`config.mk`:
```
export PLATFORM = ihp-sg13g2
export DESIGN_NAME = ball_motion_controller
export DESIGN_NICKNAME = d
export VERILOG_FILES = /design/src/rtl/billiard_pkg.sv /design/src/rtl/ball_axis_integrator.sv /design/src/rtl/ball_motion_controller.sv
export SDC_FILE = /design/constraint.sdc
export NUM_CORES = 1
export LEC_CHECK = 0
export BUFFER_PORTS_ARGS = -buffer_cell sg13g2_buf_2
export CAP_MARGIN = 20
export CORE_AREA = 25 25 288 213
export CTS_CLUSTER_DIAMETER = 30
export CTS_CLUSTER_SIZE = 8
export DETAILED_ROUTE_END_ITERATION = 12
export DIE_AREA = 0 0 313 238
export PLACE_DENSITY = 0.45
export REMOVE_ABC_BUFFERS = 1
export SLEW_MARGIN = 20
export SYNTH_ARGS = -nofsm -noshare
export SYNTH_HDL_FRONTEND = slang
export SYNTH_SLANG_ARGS = --single-unit
```
`constraint.sdc`:
```
create_clock -name clk -period 3.9 [get_ports clk]
set_clock_uncertainty 0.05 [all_clocks]
set_input_delay 1.17 -clock clk [delete_from_list [all_inputs] [get_ports clk]]
set_output_delay 1.17 -clock clk [all_outputs]
set_load 0.01 [all_outputs]
```
`src/rtl/billiard_pkg.sv`:
```
// rtl/billiard_pkg.sv - shared widths, types and helpers for the cue-ball motion stage
//
// Purpose : common constants (coordinate/velocity/fraction widths), the motion
//           state type, the signed fixed-point position type and small helpers
//           used by ball_motion_controller and ball_axis_integrator.
// Ports   : none (package)

package billiard_pkg;

  localparam int COORD_W   = 11;
  localparam int VEL_W     = 11;
  localparam int FRAC_BITS = 6;
  localparam int POS_W     = COORD_W + FRAC_BITS;

  typedef enum logic [0:0] {
    IDLE   = 1'b0,
    MOVING = 1'b1
  } motion_state_t;

  // Position: integer pixels in the upper COORD_W bits, FRAC_BITS of sub-pixel below.
  typedef logic signed [POS_W-1:0] fixed_pos_t;
  typedef logic signed [VEL_W-1:0] vel_t;

  // Two's-complement negation that maps the most negative value to the most
  // positive one instead of wrapping back onto itself.
  function automatic vel_t neg_sat(input vel_t v);
    if (v == {1'b1, {(VEL_W-1){1'b0}}})
      return {1'b0, {(VEL_W-1){1'b1}}};
    return -v;
  endfunction

  function automatic fixed_pos_t to_fixed(input logic [COORD_W-1:0] c);
    return {c, {FRAC_BITS{1'b0}}};
  endfunction

endpackage

```
`src/rtl/ball_axis_integrator.sv`:
```
// rtl/ball_axis_integrator.sv - one-axis position step, cushion reflect, friction and stop
//
// Purpose : purely combinational next-frame computation for a single axis.
// Ports   : pos      in  POS_W  current fixed-point position
//           vel      in  VEL_W  current signed velocity (LSB = 1/2^FRAC_BITS px/frame)
//           pos_next out POS_W  position after step and cushion clamp
//           vel_next out VEL_W  velocity after reflect, friction and stop threshold

module ball_axis_integrator
  import billiard_pkg::*;
#(
  parameter int MIN            = 0,
  parameter int MAX            = 600,
  parameter int FRICTION_SHIFT = 5,
  parameter int STOP_THRESHOLD = 2
) (
  input  fixed_pos_t pos,
  input  vel_t       vel,
  output fixed_pos_t pos_next,
  output vel_t       vel_next
);

  // One extra bit so pos + vel can never overflow.
  localparam int SUM_W = POS_W + 1;
  localparam int INT_W = SUM_W - FRAC_BITS;
  localparam int MAG_W = VEL_W + 1;

  localparam logic signed [INT_W-1:0] MIN_I = INT_W'(MIN);
  localparam logic signed [INT_W-1:0] MAX_I = INT_W'(MAX);
  localparam fixed_pos_t MIN_POS = to_fixed(COORD_W'(MIN));
  localparam fixed_pos_t MAX_POS = to_fixed(COORD_W'(MAX));
  localparam logic [MAG_W-1:0] ONE  = MAG_W'(1);
  localparam logic [MAG_W-1:0] STOP = MAG_W'(STOP_THRESHOLD);

  logic signed [SUM_W-1:0] sum;
  logic signed [INT_W-1:0] sum_int;
  vel_t                    refl;
  logic        [MAG_W-1:0] ext;
  logic        [MAG_W-1:0] mag;
  logic        [MAG_W-1:0] dec;
  logic        [VEL_W-1:0] mag_f;

  always_comb begin
    sum      = {pos[POS_W-1], pos} + {{(SUM_W-VEL_W){vel[VEL_W-1]}}, vel};
    sum_int  = sum[SUM_W-1:FRAC_BITS];
    pos_next = sum[POS_W-1:0];
    refl     = vel;

    if (sum_int < MIN_I) begin
      pos_next = MIN_POS;
      refl     = neg_sat(vel);
    end else if (sum_int > MAX_I) begin
      pos_next = MAX_POS;
      refl     = neg_sat(vel);
    end

    // Friction works on magnitude; the extra bit holds |-2^(VEL_W-1)|.
    ext = {refl[VEL_W-1], refl};
    mag = ext[MAG_W-1] ? (~ext + ONE) : ext;
    dec = mag >> FRICTION_SHIFT;
    if (dec == '0)
      dec = ONE;

    mag_f = (mag > dec) ? VEL_W'(mag - dec) : '0;
    if ({1'b0, mag_f} <= STOP)
      mag_f = '0;

    vel_next = refl[VEL_W-1] ? -mag_f : mag_f;
  end

endmodule

```
`src/rtl/ball_motion_controller.sv`:
```
// rtl/ball_motion_controller.sv - cue-ball position integration, friction and cushion reflection
//
// Purpose : holds ball position/velocity, accepts shots and re-spots, and steps
//           the ball once per frame while it is moving.
// Ports   : clk                 in   1      clock
//           resetN              in   1      asynchronous reset, active-low
//           startOfFrame        in   1      one-cycle frame tick
//           newVelocityX/Y      in   11     signed shot velocity
//           velocityWriteEnable in   1      one-cycle shot strobe (IDLE only)
//           placeBall           in   1      one-cycle re-spot request
//           placeX/placeY       in   11     re-spot top-left (integer pixels)
//           topLeftX/topLeftY   out  11     integer part of position (floor)
//           velocityX/velocityY out  11     current signed velocity
//           ballMoving          out  1      high while MOVING

module ball_motion_controller
  import billiard_pkg::*;
#(
  parameter int X_MIN          = 0,
  parameter int X_MAX          = 600,
  parameter int Y_MIN          = 0,
  parameter int Y_MAX          = 440,
  parameter int INIT_X         = 100,
  parameter int INIT_Y         = 100,
  parameter int FRICTION_SHIFT = 5,
  parameter int STOP_THRESHOLD = 2
) (
  input  logic               clk,
  input  logic               resetN,
  input  logic               startOfFrame,
  input  logic [VEL_W-1:0]   newVelocityX,
  input  logic [VEL_W-1:0]   newVelocityY,
  input  logic               velocityWriteEnable,
  input  logic               placeBall,
  input  logic [COORD_W-1:0] placeX,
  input  logic [COORD_W-1:0] placeY,
  output logic [COORD_W-1:0] topLeftX,
  output logic [COORD_W-1:0] topLeftY,
  output logic [VEL_W-1:0]   velocityX,
  output logic [VEL_W-1:0]   velocityY,
  output logic               ballMoving
);

  localparam fixed_pos_t INIT_POS_X = to_fixed(COORD_W'(INIT_X));
  localparam fixed_pos_t INIT_POS_Y = to_fixed(COORD_W'(INIT_Y));

  motion_state_t state;
  fixed_pos_t    pos_x, pos_y, pos_x_next, pos_y_next;
  vel_t          vel_x, vel_y, vel_x_next, vel_y_next;

  ball_axis_integrator #(
    .MIN(X_MIN), .MAX(X_MAX),
    .FRICTION_SHIFT(FRICTION_SHIFT), .STOP_THRESHOLD(STOP_THRESHOLD)
  ) u_axis_x (
    .pos(pos_x), .vel(vel_x), .pos_next(pos_x_next), .vel_next(vel_x_next)
  );

  ball_axis_integrator #(
    .MIN(Y_MIN), .MAX(Y_MAX),
    .FRICTION_SHIFT(FRICTION_SHIFT), .STOP_THRESHOLD(STOP_THRESHOLD)
  ) u_axis_y (
    .pos(pos_y), .vel(vel_y), .pos_next(pos_y_next), .vel_next(vel_y_next)
  );

  // Priority: re-spot, then shot (IDLE only), then frame step (MOVING only).
  // A shot on a frame tick only loads; the first step happens on the next tick.
  always_ff @(posedge clk or negedge resetN) begin
    if (!resetN) begin
      state <= IDLE;
      pos_x <= INIT_POS_X;
      pos_y <= INIT_POS_Y;
      vel_x <= '0;
      vel_y <= '0;
    end else if (placeBall) begin
      state <= IDLE;
      pos_x <= to_fixed(placeX);
      pos_y <= to_fixed(placeY);
      vel_x <= '0;
      vel_y <= '0;
    end else if (velocityWriteEnable && state == IDLE) begin
      vel_x <= newVelocityX;
      vel_y <= newVelocityY;
      state <= (newVelocityX != '0 || newVelocityY != '0) ? MOVING : IDLE;
    end else if (startOfFrame && state == MOVING) begin
      pos_x <= pos_x_next;
      pos_y <= pos_y_next;
      vel_x <= vel_x_next;
      vel_y <= vel_y_next;
      state <= (vel_x_next == '0 && vel_y_next == '0) ? IDLE : MOVING;
    end
  end

  // Dropping the fraction bits is the arithmetic shift right (floor).
  assign topLeftX   = pos_x[POS_W-1:FRAC_BITS];
  assign topLeftY   = pos_y[POS_W-1:FRAC_BITS];
  assign velocityX  = vel_x;
  assign velocityY  = vel_y;
  assign ballMoving = (state == MOVING);

endmodule
```
Word-level counts from Yosys, hierarchy flattened
Cells that the tools add are included.

Register bits after elaboration: 57. Output and inout port bits: 45. Logic and storage cells: 91.

Add/subtract/negate cells: 10. Magnitude comparators: 8. Equality and inequality tests: 3. Muxes and demuxes: 49. Bitwise operators: 3. Reductions and logical operators: 13.

Operators with widths (count): 2-to-1 mux 11 bit (22); 2-to-1 mux 17 bit (10); negation 11 bit (4); adder 17 x 11 -> 18 bit (2); adder 12 x 1 -> 12 bit (second input constant) (2); > comparator 12 x 7 -> 1 bit (2); logical NOT 12 bit (2); < comparator 12 x 1 -> 1 bit (second input constant) (2); 2-to-1 mux 12 bit (2); inverter 12 bit (2); equality test 11 bit (second input constant) (2); <= comparator 11 x 2 -> 1 bit (second input constant) (2); logical NOT 11 bit (2); nonzero test 11 bit (2); subtractor 11 x 7 -> 11 bit (2); 2-to-1 mux 7 bit (2); 2-to-1 mux 1 bit (13); > comparator 12 x 10 -> 1 bit (second input constant) (1); > comparator 12 x 11 -> 1 bit (second input constant) (1); logical AND 1 bit (3); nonzero test 3 bit (1); != test 2 bit (second input constant) (1); AND reduction 2 bit (1); nonzero test 2 bit (1); other kinds (2) (2).

Depth between registers and ports, before layout
Gate-level depths: netlist (run 1).

Word-level depth: 24. Gate-level depth with buffers: 25.

Modules after synthesis
A second synthesis (run 1) with hierarchy kept.

Cell total of the unflattened synthesis: 1239. Area total of the unflattened synthesis: 14439.0 um2.

Modules (own cells, without submodules): ball_motion_controller (instances 1, cells each 304, area an instance 4988.3 um2, sequential area each 2792.4 um2); ball_axis_integrator at u_axis_y (instances 1, cells each 478, area an instance 4947.5 um2, sequential area each 0.0 um2); ball_axis_integrator at u_axis_x (instances 1, cells each 457, area an instance 4503.2 um2, sequential area each 0.0 um2).

Worst setup path after synthesis (run 1)
No wires, ideal clock.

Path kind: flip-flop to flip-flop. Start point: register vel_x[4], in the netlist velocityX[4]. End point: register vel_x[7], in the netlist velocityX[7]. Setup time: 0.117 ns. Arrival time: 2.964 ns. Required time: 3.733 ns. Setup slack: 0.769 ns. Stages on the path, launching flop included: 25. Cell sequence: dfrbpq_1 -> buf_8 -> or2_1 -> a221oi_1 -> or2_1 -> buf_8 -> a221oi_1 -> buf_4 -> a221oi_1 -> xnor2_1 -> o21ai_1 -> a221oi_1 -> buf_8 -> a22oi_1 -> buf_4 -> a22oi_1 -> a221oi_1 -> a221oi_1 -> buf_2 -> nand3_1 -> buf_4 -> or3_1 -> a21oi_2 -> xor2_1 -> a21o_1.

Longest elaborated chain between the ends: 21. Elaborated cells between the ends (all ways): 28.

Ends and longest elaborated chain: start, declared (line ball_motion_controller.sv:49) `vel_t vel_x, vel_y, vel_x_next, vel_y_next;`; start signal, assigned (line ball_motion_controller.sv:81) `vel_x <= newVelocityX;`; start signal, assigned (line ball_motion_controller.sv:87) `vel_x <= vel_x_next;`; branches (longest 6 deep; another with adder 17 x 11 -> 18 bit); 2-to-1 mux 11 bit * (line ball_axis_integrator.sv:49) `if (sum_int < MIN_I) begin`; inverter 12 bit (line ball_axis_integrator.sv:59) `mag = ext[MAG_W-1] ? (~ext + ONE) : ext;`; adder 12 x 1 -> 12 bit (line ball_axis_integrator.sv:59); 2-to-1 mux 12 bit (line ball_axis_integrator.sv:59); logical NOT 12 bit (line ball_axis_integrator.sv:61) `if (dec == '0)`; 2-to-1 mux 7 bit (line ball_axis_integrator.sv:61); subtractor 11 x 7 -> 11 bit or > comparator 12 x 7 -> 1 bit (tied branches) (line ball_axis_integrator.sv:64) `mag_f = (mag > dec) ? VEL_W'(mag - dec) : '0;`; 2-to-1 mux 11 bit (line ball_axis_integrator.sv:64); <= comparator 11 x 2 -> 1 bit (line ball_axis_integrator.sv:65) `if ({1'b0, mag_f} <= STOP)`; 2-to-1 mux 11 bit (line ball_axis_integrator.sv:65); negation 11 bit (line ball_axis_integrator.sv:68) `vel_next = refl[VEL_W-1] ? -mag_f : mag_f;`; 2-to-1 mux 11 bit * (line ball_axis_integrator.sv:68); 2-to-1 mux 11 bit * (line ball_motion_controller.sv:84) `end else if (startOfFrame && state == MOVING) begin`; 2-to-1 mux 11 bit * (line ball_motion_controller.sv:80) `end else if (velocityWriteEnable && state == IDLE) begin`; 2-to-1 mux 11 bit * (line ball_motion_controller.sv:74) `end else if (placeBall) begin`.

Mark *: on every way between the ends. The select of a mux whose other input is x is not followed. A chain may end at the register's enable or synchronous reset.

Worst setup path in the final report (run 1)
Start point: register vel_y[4], in the netlist velocityY[4]. End point: register vel_y[9], in the netlist velocityY[9].

Longest elaborated chain between the ends: 21. Elaborated cells between the ends (all ways): 28.

Ends and longest elaborated chain: start, declared (line ball_motion_controller.sv:49); start signal, assigned (line ball_motion_controller.sv:82) `vel_y <= newVelocityY;`; start signal, assigned (line ball_motion_controller.sv:88) `vel_y <= vel_y_next;`; branches (longest 6 deep; another with adder 17 x 11 -> 18 bit); 2-to-1 mux 11 bit * (line ball_axis_integrator.sv:49); inverter 12 bit (line ball_axis_integrator.sv:59); adder 12 x 1 -> 12 bit (line ball_axis_integrator.sv:59); 2-to-1 mux 12 bit (line ball_axis_integrator.sv:59); logical NOT 12 bit (line ball_axis_integrator.sv:61); 2-to-1 mux 7 bit (line ball_axis_integrator.sv:61); subtractor 11 x 7 -> 11 bit or > comparator 12 x 7 -> 1 bit (tied branches) (line ball_axis_integrator.sv:64); 2-to-1 mux 11 bit (line ball_axis_integrator.sv:64); <= comparator 11 x 2 -> 1 bit (line ball_axis_integrator.sv:65); 2-to-1 mux 11 bit (line ball_axis_integrator.sv:65); negation 11 bit (line ball_axis_integrator.sv:68); 2-to-1 mux 11 bit * (line ball_axis_integrator.sv:68); 2-to-1 mux 11 bit * (line ball_motion_controller.sv:84); 2-to-1 mux 11 bit * (line ball_motion_controller.sv:80); 2-to-1 mux 11 bit * (line ball_motion_controller.sv:74).

Marked as above.

==> results of run 1 <==
## power breakdown
| part | total, mW | internal, mW | switching (mW) |
|---|---|---|---|
| registers | 1.01 | 0.909 | 0.105 |
| logic | 3.20 | 1.23 | 1.97 |
| clock network | 0.877 | 0.619 | 0.257 |
| total | 5.09 | 2.76 | 2.33 |
## state kept, by name, indices dropped and copies added, names as in the netlist
register,cells
ballMoving,1
pos_x,17
pos_y,17
velocityX,11
velocityY,11
## through the flow
step           setup slack, ns  cell area, um^2
2_1_floorplan            0.191            13100
3_3_place_gp             0.210            14800
3_5_place_dp             0.156            14800
4_1_cts                  0.150            15600
5_1_grt                0.00555            15700
6_report                 0.179            15700
## final cells by class
type,instances,area share
Clock buffer,17,0.0478
Clock inverter,7,0.00243
Inverter,43,0.0149
Multi-Input combinational cell,1022,0.641
Sequential cell,57,0.178
Timing Repair Buffer,224,0.116
## worst min-delay path by stage
stage | from | to | slack (ns) | cells past startpoint
3_3_place_gp | pos_x[2] | pos_x[2] | 0.25 | 2
3_5_place_dp | pos_x[2] | pos_x[2] | 0.26 | 2
2_1_floorplan | pos_x[2] | pos_x[2] | 0.23 | 2
5_1_grt | pos_x[2] | pos_x[2] | 0.29 | 2
6_report | pos_x[2] | pos_x[2] | 0.26 | 2
4_1_cts | pos_x[2] | pos_x[2] | 0.27 | 2
## cell families after synthesis
| logic type | share of synthesized area |
|---|---|
| xor gates and xnor gates | 0.0676 |
| muxes | 0.0139 |
| and+or+nand+nor | 0.354 |
| DFF | 0.194 |
| buffers and inverters | 0.108 |
| AOI/OAI and AO/OA | 0.262 |
## per-layer routing
metal | vias up | part of all wire
Metal5 | - | 0
Metal4 | 0 | 0.019
Metal3 | 162 | 0.58
Metal2 | 4213 | 0.40
Metal1 | 4626 | -
## repair_timing
action | 4_1_cts | 5_1_grt
gates resized for setup | 0 | 2
endpoints found under the hold margin | 0 | 0
setup buffers | 0 | 8
setup endpoints to repair | 0 | 12
## cell usage after synthesis (23+ instances only)
master	count	area, um^2
or2_1	34	308
buf_1	107	777
a21oi_1	106	962
and2_1	42	381
nand3_1	34	308
buf_2	25	227
nand4_1	23	250
inv_1	43	234
nor2_1	124	900
nor2b_1	29	263
a22oi_1	44	477
a221oi_1	36	523
nand2b_1	35	318
dfrbpq_1	57	2790
o21ai_1	144	1310
nand2_1	140	1020
nor3_1	38	345
a21o_1	37	470
xnor2_1	46	668
## worst max-delay path, stage by stage (launching register included)
cell and delay, ns:
dfrbpq_1 0.28, a21o_1 0.15, a221oi_1 0.19, or3_1 0.22
or2_1 0.13, nand3_1 0.16, xnor2_1 0.18, or4_1 0.28
a221oi_1 0.32, nor2_2 0.19, a22oi_1 0.17, o21ai_1 0.15
a21o_1 0.16, a221oi_1 0.36, xnor2_1 0.16, o21ai_1 0.14
mux2_1 0.19, a21oi_1 0.08
## placed cells by master (no fill, tap or decap), types with 17 or more instances in the layout
cell type,instances
buf_1,124
a21o_1,37
buf_2,99
o21ai_1,144
nor3_1,38
nor2_1,124
a221oi_1,36
or2_1,34
dfrbpq_1,57
and3_1,17
xnor2_1,46
nand2_1,140
nand4_1,23
nor2b_1,29
nand2b_1,34
a22oi_1,44
a21oi_1,106
nand3_1,34
inv_1,50
xor2_1,21
and2_1,42
==> impl_metrics.csv, run 1 <==
group,metric,value,unit
outcome,status,"finished, violations left",
outcome,violations,"max-fanout violations",
clock_network,clkTransAtPathRegs,0.03,ns
floorplan,rows,49,
grt,grtUsagemetal3,0.164,
clock_network,cts_tree,"done",
sta,relSlewSlack,0.828,
setup_path,worstSetupPathType,"flip-flop to flip-flop",
routing,antenna_left,0,
layout,drive_above_1_share,0.0942,
layout,post-route-util,0.322,
floorplan,pin_count,94,
grt,grt_pass1_wl,66300,um
layout,seq_area,2790,um^2
setup_path,reg2reg_slack,0.18,ns
grt,busiest_layer,"Metal3",
sta,finalSetupViolations,0,
logic_synthesis,yosysSeqAreaShare,0.194,
layout,diodes,0,
grt,grt_overflow_total,0,
layout,fin_cells,1370,
routing,drt-wirelength-per-cell,32.3,um
pwr,p_total,5.09,mW
grt,use_metal4,0,
layout,fillers,3442,
place,port_buffers,93,
logic_synthesis,ys_warn_count,1,
routing,totalWireLength,44300,um
place,place_inst,1338,
setup_path,cp.arrival,3.83,ns
routing,wl_metal4,854,um
routing,drt_first_pass_iters,4,
grt,grt_max_degree,17,
clock_network,cts_sinks,57,
sta,worstMarginPinSlew,0.432,ns
setup_path,cp-end-kind,"flip-flop",
sta,clock.fmax,269,MHz
clock_network,clockBufferDepth,2,
floorplan,die-area,74500,um^2
clock_network,cts_root_buf,"buf_8",
sta,drv_fanout,1,
clock_network,h-tree-depth,4,
hold_path,hp-class,"flip-flop to flip-flop",
sta,fin_crit_sh,0.954,
floorplan,core,48600,um^2
routing,wl_metal2,17800,um
grt,grt_antenna_before_repair,0,
place,place_hpwl,37100,um
layout,multi_input_area,10100,um^2
setup_path,setup.worst_path.start,"velocityY[4]",
layout,syn_to_final_growth,9.02,%
grt,grtUsagemetal2,0.139,
layout,fin_nets,1414,
floorplan,start_util,0.296,
logic_synthesis,synth_cell_type_count,33,
routing,wl_metal3,25700,um
setup_path,crit_path_max_fanout,8,
logic_synthesis,ys_ff_latch,57,
pwr,powerDensity,325,nW/um^2
setup_path,r2r_end,"velocityY[9]",
job,maxCapViolCount,0,
floorplan,die_y,238,um
routing,vias,9001,
logic_synthesis,synthesis.area,14400,um^2
setup_path,rr_startpoint,"velocityY[4]",
setup_path,worst_setup_path_start_kind,"flip-flop",
floorplan,die_w,313,um
setup_path,reg2regPathDepth,17,
sta,rsz0062_at_grt,"no",
floorplan,tap_cells,0,
sta,drv_slew,0,
clock_network,cts_hold_buf,0,
sta,tns,0,ns
routing,viasPerCell,6.57,
logic_synthesis,syn_avg_cell_area,11.3,um^2
grt,grt_usage,0.0768,
routing,drtIter0Drc,428,
clock_network,clk-insertion-delay-late,0.30,ns
setup_path,cp.required,4.01,ns
routing,drc,0,
pwr,p_leak,2100,nW
setup_path,crit_end,"velocityY[9]",
pwr,vdd_ir_drop_max,0.00313,V
clock_network,cts_buffers,17,
place,gp_congestion,0.521,
logic_synthesis,synth_ff_type,"dfrbpq_1",
sta,period_minus_slack,3.72,ns
logic_synthesis,synthCells,1272,
sta,whs,0.264,ns
sta,final-hold-violation-count,0,
grt,grt_pass1_vias,9519,
No activity file was read; power rests on OpenSTA's default activity.
==> run 2: changes to the inputs <==
PLACE_DENSITY = 0.54   (was 0.45)
==> run 2 against run 1 <==
Effect of this change:
- the run still ends with max-fanout violations unresolved
- setup slack better by 0.068 ns
- flip-flop and latch count unchanged
- wire length down 3.5%
- register-to-register slack better by 0.07 ns
- maximum frequency up 1.8%
- global-route usage down 0.46 points
- design area down 0.32%
- cell count down 0.36%
==> impl_metrics.csv, run 2 (synthesis gave the netlist of run 1 again) <==
group,metric,value,unit
routing,viasPerCell,6.71,
layout,diodes,0,
clock_network,post_cts_resized,0,
clock_network,clkTransAtPathRegs,0.03,ns
hold_path,worstHoldPathCells,2,
layout,seq_area,2790,um^2
pwr,vdd_ir_drop_max,0.00858,V
layout,layout_common_cells,"144 x o21ai_1, 140 x nand2_1, 124 x nor2_1",
layout,layout_commonest_cell,"o21ai_1",
floorplan,rows,49,
clock_network,cts_buffers,17,
floorplan,die-area,74500,um^2
sta,final-hold-violation-count,0,
routing,antenna_left,0,
layout,multi_input_area,10000,um^2
pwr,p_leak,2110,nW
routing,topRoutingLayerUsed,"Metal5",
clock_network,cts_tree,"done",
routing,drc,0,
sta,rsz0062_at_grt,"no",
grt,grt_usage,0.0722,
sta,tns,0,ns
grt,grt_overflow_total,0,
layout,fin_nets,1409,
grt,grt_max_degree,17,
sta,period_minus_slack,3.65,ns
sta,fin_crit_sh,0.937,
sta,worstMarginPinSlew,0.384,ns
floorplan,pin_count,94,
clock_network,clockBufferDepth,2,
sta,finalSetupViolations,0,
place,place_hpwl,35600,um
setup_path,reg2reg_slack,0.25,ns
routing,drt_first_pass_iters,5,
place,gp_congestion,0.540,
hold_path,hp-start,"pos_x[2]",
grt,grt_pass1_wl,62700,um
pwr,powerDensity,325,nW/um^2
outcome,violations,"max-fanout violations",
sta,drv_fanout,1,
setup_path,cp.arrival,3.77,ns
setup_path,worstSetupPathType,"flip-flop to flip-flop",
floorplan,core,48600,um^2
grt,grt_pass1_vias,9221,
routing,drtIter0Drc,526,
sta,drv_slew,0,
layout,drive_above_1_share,0.0938,
setup_path,cp.required,4.02,ns
clock_network,cts_sinks,57,
clock_network,clk-insertion-delay-late,0.30,ns
layout,fillers,3409,
sta,relSlewSlack,0.847,
hold_path,hp-class,"flip-flop to flip-flop",
floorplan,tap_cells,0,
floorplan,die_y,238,um
outcome,status,"finished, violations left",
clock_network,cts_root_buf,"buf_8",
setup_path,rr_startpoint,"velocityY[10]",
clock_network,cts_setup_buffers,0,
grt,grt_antenna_before_repair,0,
clock_network,h-tree-depth,4,
setup_path,crit_path_max_fanout,8,
job,maxCapViolCount,0,
routing,wl_metal2,17500,um
setup_path,reg2regPathDepth,21,
routing,drt-wirelength-per-cell,31.3,um
routing,wl_metal3,24000,um
place,port_buffers,93,
clock_network,cts_hold_buf,0,
routing,totalWireLength,42700,um
floorplan,start_util,0.296,
floorplan,die_w,313,um
layout,syn_to_final_growth,8.67,%
layout,largestRegisters,"pos_x: 17 flops, pos_y: 17 flops",
layout,post-route-util,0.321,
sta,clock.fmax,274,MHz
setup_path,setup.worst_path.start,"velocityY[10]",
routing,vias,9164,
setup_path,cp-end-kind,"flip-flop",
routing,wl_metal4,1180,um
setup_path,worst_setup_path_start_kind,"flip-flop",
run 2: cell count changes in the layout (fill, tap and decap cells not counted):
cell and delta:
buf_1 -6, buf_2 +1, nand2b_1 +1, nand2b_2 -1
nor4_1 +1, nor4_2 -1
run 2: per-layer routing:
metal | vias up | GRT usage
Metal1 | 4612 | -
Metal5 | - | 0
Metal4 | 14 | 0
Metal3 | 242 | 0.150
Metal2 | 4296 | 0.137
run 2: area by class of cell:
cell class              instances  area share
clock buffers                  17      0.0479
clock inverters                 7     0.00244
inverters                      43      0.0150
multi-input cells            1022       0.642
flip-flops and latches         57       0.179
repair buffers                219       0.114
run 2: stage by stage:
stage	area [um^2]	hold slack, ns	setup slack (ns)	std cells	total power, mW
after floorplan	13100	0.228	0.191	1122	3.19
after global placement	14800	0.255	0.228	1331	4.11
after detailed placement	14800	0.264	0.0984	1331	4.10
after CTS	15500	0.273	0.0740	1355	4.99
after global routing	15600	0.294	0.00865	1365	5.42
final	15600	0.270	0.246	1365	5.07
run 2: critical path, stage by stage, from the launching register on:
cell      delay [ns]
dfrbpq_1        0.29
buf_2           0.19
buf_1           0.10
buf_1           0.10
nand4_1         0.12
nor4_1          0.33
nand4_1         0.16
nand2_1         0.13
a221oi_1        0.11
buf_2           0.13
a221oi_1        0.14
buf_1           0.18
or2_1           0.14
a22oi_1         0.11
o21ai_1         0.23
a21o_1          0.19
a221oi_1        0.09
buf_2           0.14
a221oi_1        0.25
nand3_1         0.13
mux2_1          0.14
a21oi_1         0.07
run 2: power breakdown:
group          internal [mW]  switching [mW]
clock network          0.618           0.249
logic                   1.23            1.96
registers              0.909           0.107
run 2: worst paths after layout:
path	endpoint
max in group asynchronous	velocityX[1]
min reg2reg	pos_x[2]
min	pos_x[2]
max	velocityY[9]
min in group asynchronous	pos_y[15]
max reg2reg	velocityY[9]
==> run 3: changes to the inputs <==
CORE_AREA = 25 25 240 179   (was 25 25 288 213)
DIE_AREA = 0 0 265 204   (was 0 0 313 238)
PLACE_DENSITY = 0.72   (was 0.54)
REMOVE_ABC_BUFFERS = default   (was 1)
==> run 3 against run 2 <==
Effect of this change:
- maximum frequency fell by 0.76%
- worst hold slack improved by 0.0080 ns
- global-route usage rose by 2.4 points
- flip-flop and latch count did not move
- non-clock buffer count rose by 8
- utilization rose by 16 points
- first-iteration DRC count rose by 45%
- design area rose by 0.31%
- critical path depth fell by 1
- combinational power barely moved
- total power barely moved
- the flow still finishes with violations (max-fanout violations)
==> impl_metrics.csv, run 3 (synthesis gave the netlist of run 1 again) <==
group,metric,value,unit
floorplan,die-area,54100,um^2
layout,drive_above_1_share,0.0896,
floorplan,start_util,0.443,
routing,wl_metal4,2030,um
grt,grt_antenna_before_repair,0,
pwr,vdd_ir_drop_max,0.00900,V
sta,drv_slew,0,
grt,grt_pass1_wl,61500,um
grt,grt_usage,0.0961,
layout,layout_commonest_cell,"o21ai_1",
floorplan,die_y,204,um
setup_path,worst_setup_path_start_kind,"flip-flop",
place,placed_area,14800,um^2
grt,grt_max_degree,17,
floorplan,core,32400,um^2
place,port_buffers,93,
hold_path,hp-class,"flip-flop to flip-flop",
grt,grtUsagemetal3,0.184,
layout,fin_nets,1417,
hold_path,hp-start,"pos_x[2]",
clock_network,cts_buffers,17,
clock_network,cts_sinks,57,
routing,wl_metal3,21200,um
layout,largestRegisters,"pos_x: 17 flops, pos_y: 17 flops",
setup_path,setup.worst_path.start,"velocityX[7]",
sta,fin_crit_sh,0.944,
place,gp_congestion,0.597,
floorplan,tap_cells,0,
setup_path,cp-end-kind,"flip-flop",
sta,worstMarginPinSlew,0.372,ns
clock_network,h-tree-depth,4,
grt,grtUsagemetal2,0.199,
layout,diodes,0,
outcome,violations,"max-fanout violations",
grt,grt_pass1_vias,9300,
setup_path,crit_family,"compound AO/OA/AOI/OAI gates",
setup_path,worstSetupPathType,"flip-flop to flip-flop",
pwr,p_switching,2.31,mW
sta,drv_fanout,1,
clock_network,clkTransAtPathRegs,0.03,ns
setup_path,cp.required,4.03,ns
setup_path,cp.arrival,3.81,ns
logic_synthesis,synth_nets,1321,
grt,use_metal4,0.00208,
setup_path,cp_slowest_stage_delay,0.32,ns
routing,drt_first_pass_iters,5,
sta,relSlewSlack,0.852,
clock_network,cts_tree,"done",
pwr,swShare,0.455,
clock_network,clockBufferDepth,2,
sta,period_minus_slack,3.68,ns
setup_path,critPathBufInv,3,
floorplan,pin_count,94,
grt,busiest_layer,"Metal2",
setup_path,path_cells,"xor2_1 > o21ai_1 > or2_1 > a221oi_1 > buf_1 > o21ai_1 > and3_1 > o21ai_1 > a221oi_1 > buf_1 > buf_1 > a21o_1 > a221oi_1 > xnor2_1 > nand3_1 > nand4_1 > nand2_1 > a21oi_2 > xor2_1 > a21o_1",
sta,clock.fmax,272,MHz
floorplan,die_w,265,um
grt,grt_overflow_total,0,
floorplan,rows,40,
pwr,p_int,2.76,mW
layout,fillers,2036,
job,maxCapViolCount,0,
sta,final-hold-violation-count,0,
setup_path,rr_startpoint,"velocityX[7]",
routing,drc,0,
layout,post-route-util,0.483,
sta,tns,0,ns
pwr,pwr-share-seq,0.202,
place,place_hpwl,32700,um
pwr,p_total,5.08,mW
routing,wl_metal2,16400,um
pwr,power_frac_comb,0.630,
pwr,p_clk_frac,0.168,
clock_network,clk-insertion-delay-late,0.29,ns
routing,drt-wirelength-per-cell,28.9,um
outcome,status,"finished, violations left",
routing,viasPerCell,6.86,
routing,antenna_left,0,
setup_path,cp_slowest_cell,"dfrbpq_1",
layout,layout_common_cells,"144 x o21ai_1, 140 x nand2_1, 131 x buf_1",
layout,final_area,15700,um^2
pwr,powerDensity,324,nW/um^2
setup_path,crit_path_max_fanout,8,
layout,syn_to_final_growth,9.01,%
sta,finalSetupViolations,0,
sta,whs,0.279,ns
pwr,p_leak,1110,nW
clock_network,post_cts_resized,0,
routing,totalWireLength,39700,um
routing,drtIter0Drc,761,
routing,vias,9414,
clock_network,cts_root_buf,"buf_8",
[run 3: final timing paths]
path,to,slack [ns],depth (start not counted)
setup / recovery,velocityX[7],0.22,20
hold / removal,pos_x[2],0.28,2
setup reg to reg,velocityX[7],0.22,20
hold reg to reg,pos_x[2],0.28,2
max in group asynchronous,velocityX[8],2.12,3
min in group asynchronous,velocityY[1],1.06,1
[run 3: stage by stage]
step,setup slack (ns),cells
3_5_place_dp,0.0984,1337
3_3_place_gp,0.348,1337
2_1_floorplan,0.769,1272
4_1_cts,0.0801,1361
6_report,0.218,1373
5_1_grt,-0.00954,1373
[run 3: layer usage]
layer | part of all wire | up-vias
Metal1 | - | 4631
Metal2 | 0.41 | 4394
Metal3 | 0.53 | 382
Metal4 | 0.051 | 7
Metal5 | 0.0019 | -
[run 3: what timing repair did]
action / CTS / global route
hold buffers: 0 / 0
setup buffers: 0 / 12
endpoints found under the setup margin: 0 / 9
[run 3: cell type report]
| class | instances | area (um^2) | share of cell area |
|---|---|---|---|
| inverter | 43 | 234 | 0.0149 |
| sequential | 57 | 2790 | 0.178 |
| clock inverter | 7 | 38.1 | 0.00243 |
| timing repair buffer | 227 | 1830 | 0.117 |
| multi-input combinational | 1022 | 10000 | 0.640 |
| clock buffer | 17 | 749 | 0.0478 |
[run 3: power groups by stage]
stage               clock (mW)  sequential, mW  combinational, mW
global placement             0            1.02               3.02
floorplan                    0           0.960               2.49
CTS                      0.854            1.02               3.09
detailed placement           0            1.03               3.07
global route             0.880            1.04               3.51
finish                   0.852            1.03               3.20
[run 3: worst register-to-register path, stage delays in order (launching register included)]
cell	delay [ns]
dfrbpq_1	0.32
xor2_1	0.21
o21ai_1	0.10
or2_1	0.17
a221oi_1	0.19
buf_1	0.20
o21ai_1	0.14
and3_1	0.12
o21ai_1	0.20
a221oi_1	0.12
buf_1	0.17
buf_1	0.15
a21o_1	0.15
a221oi_1	0.25
xnor2_1	0.20
nand3_1	0.20
nand4_1	0.15
nand2_1	0.16
a21oi_2	0.11
xor2_1	0.12
a21o_1	0.11
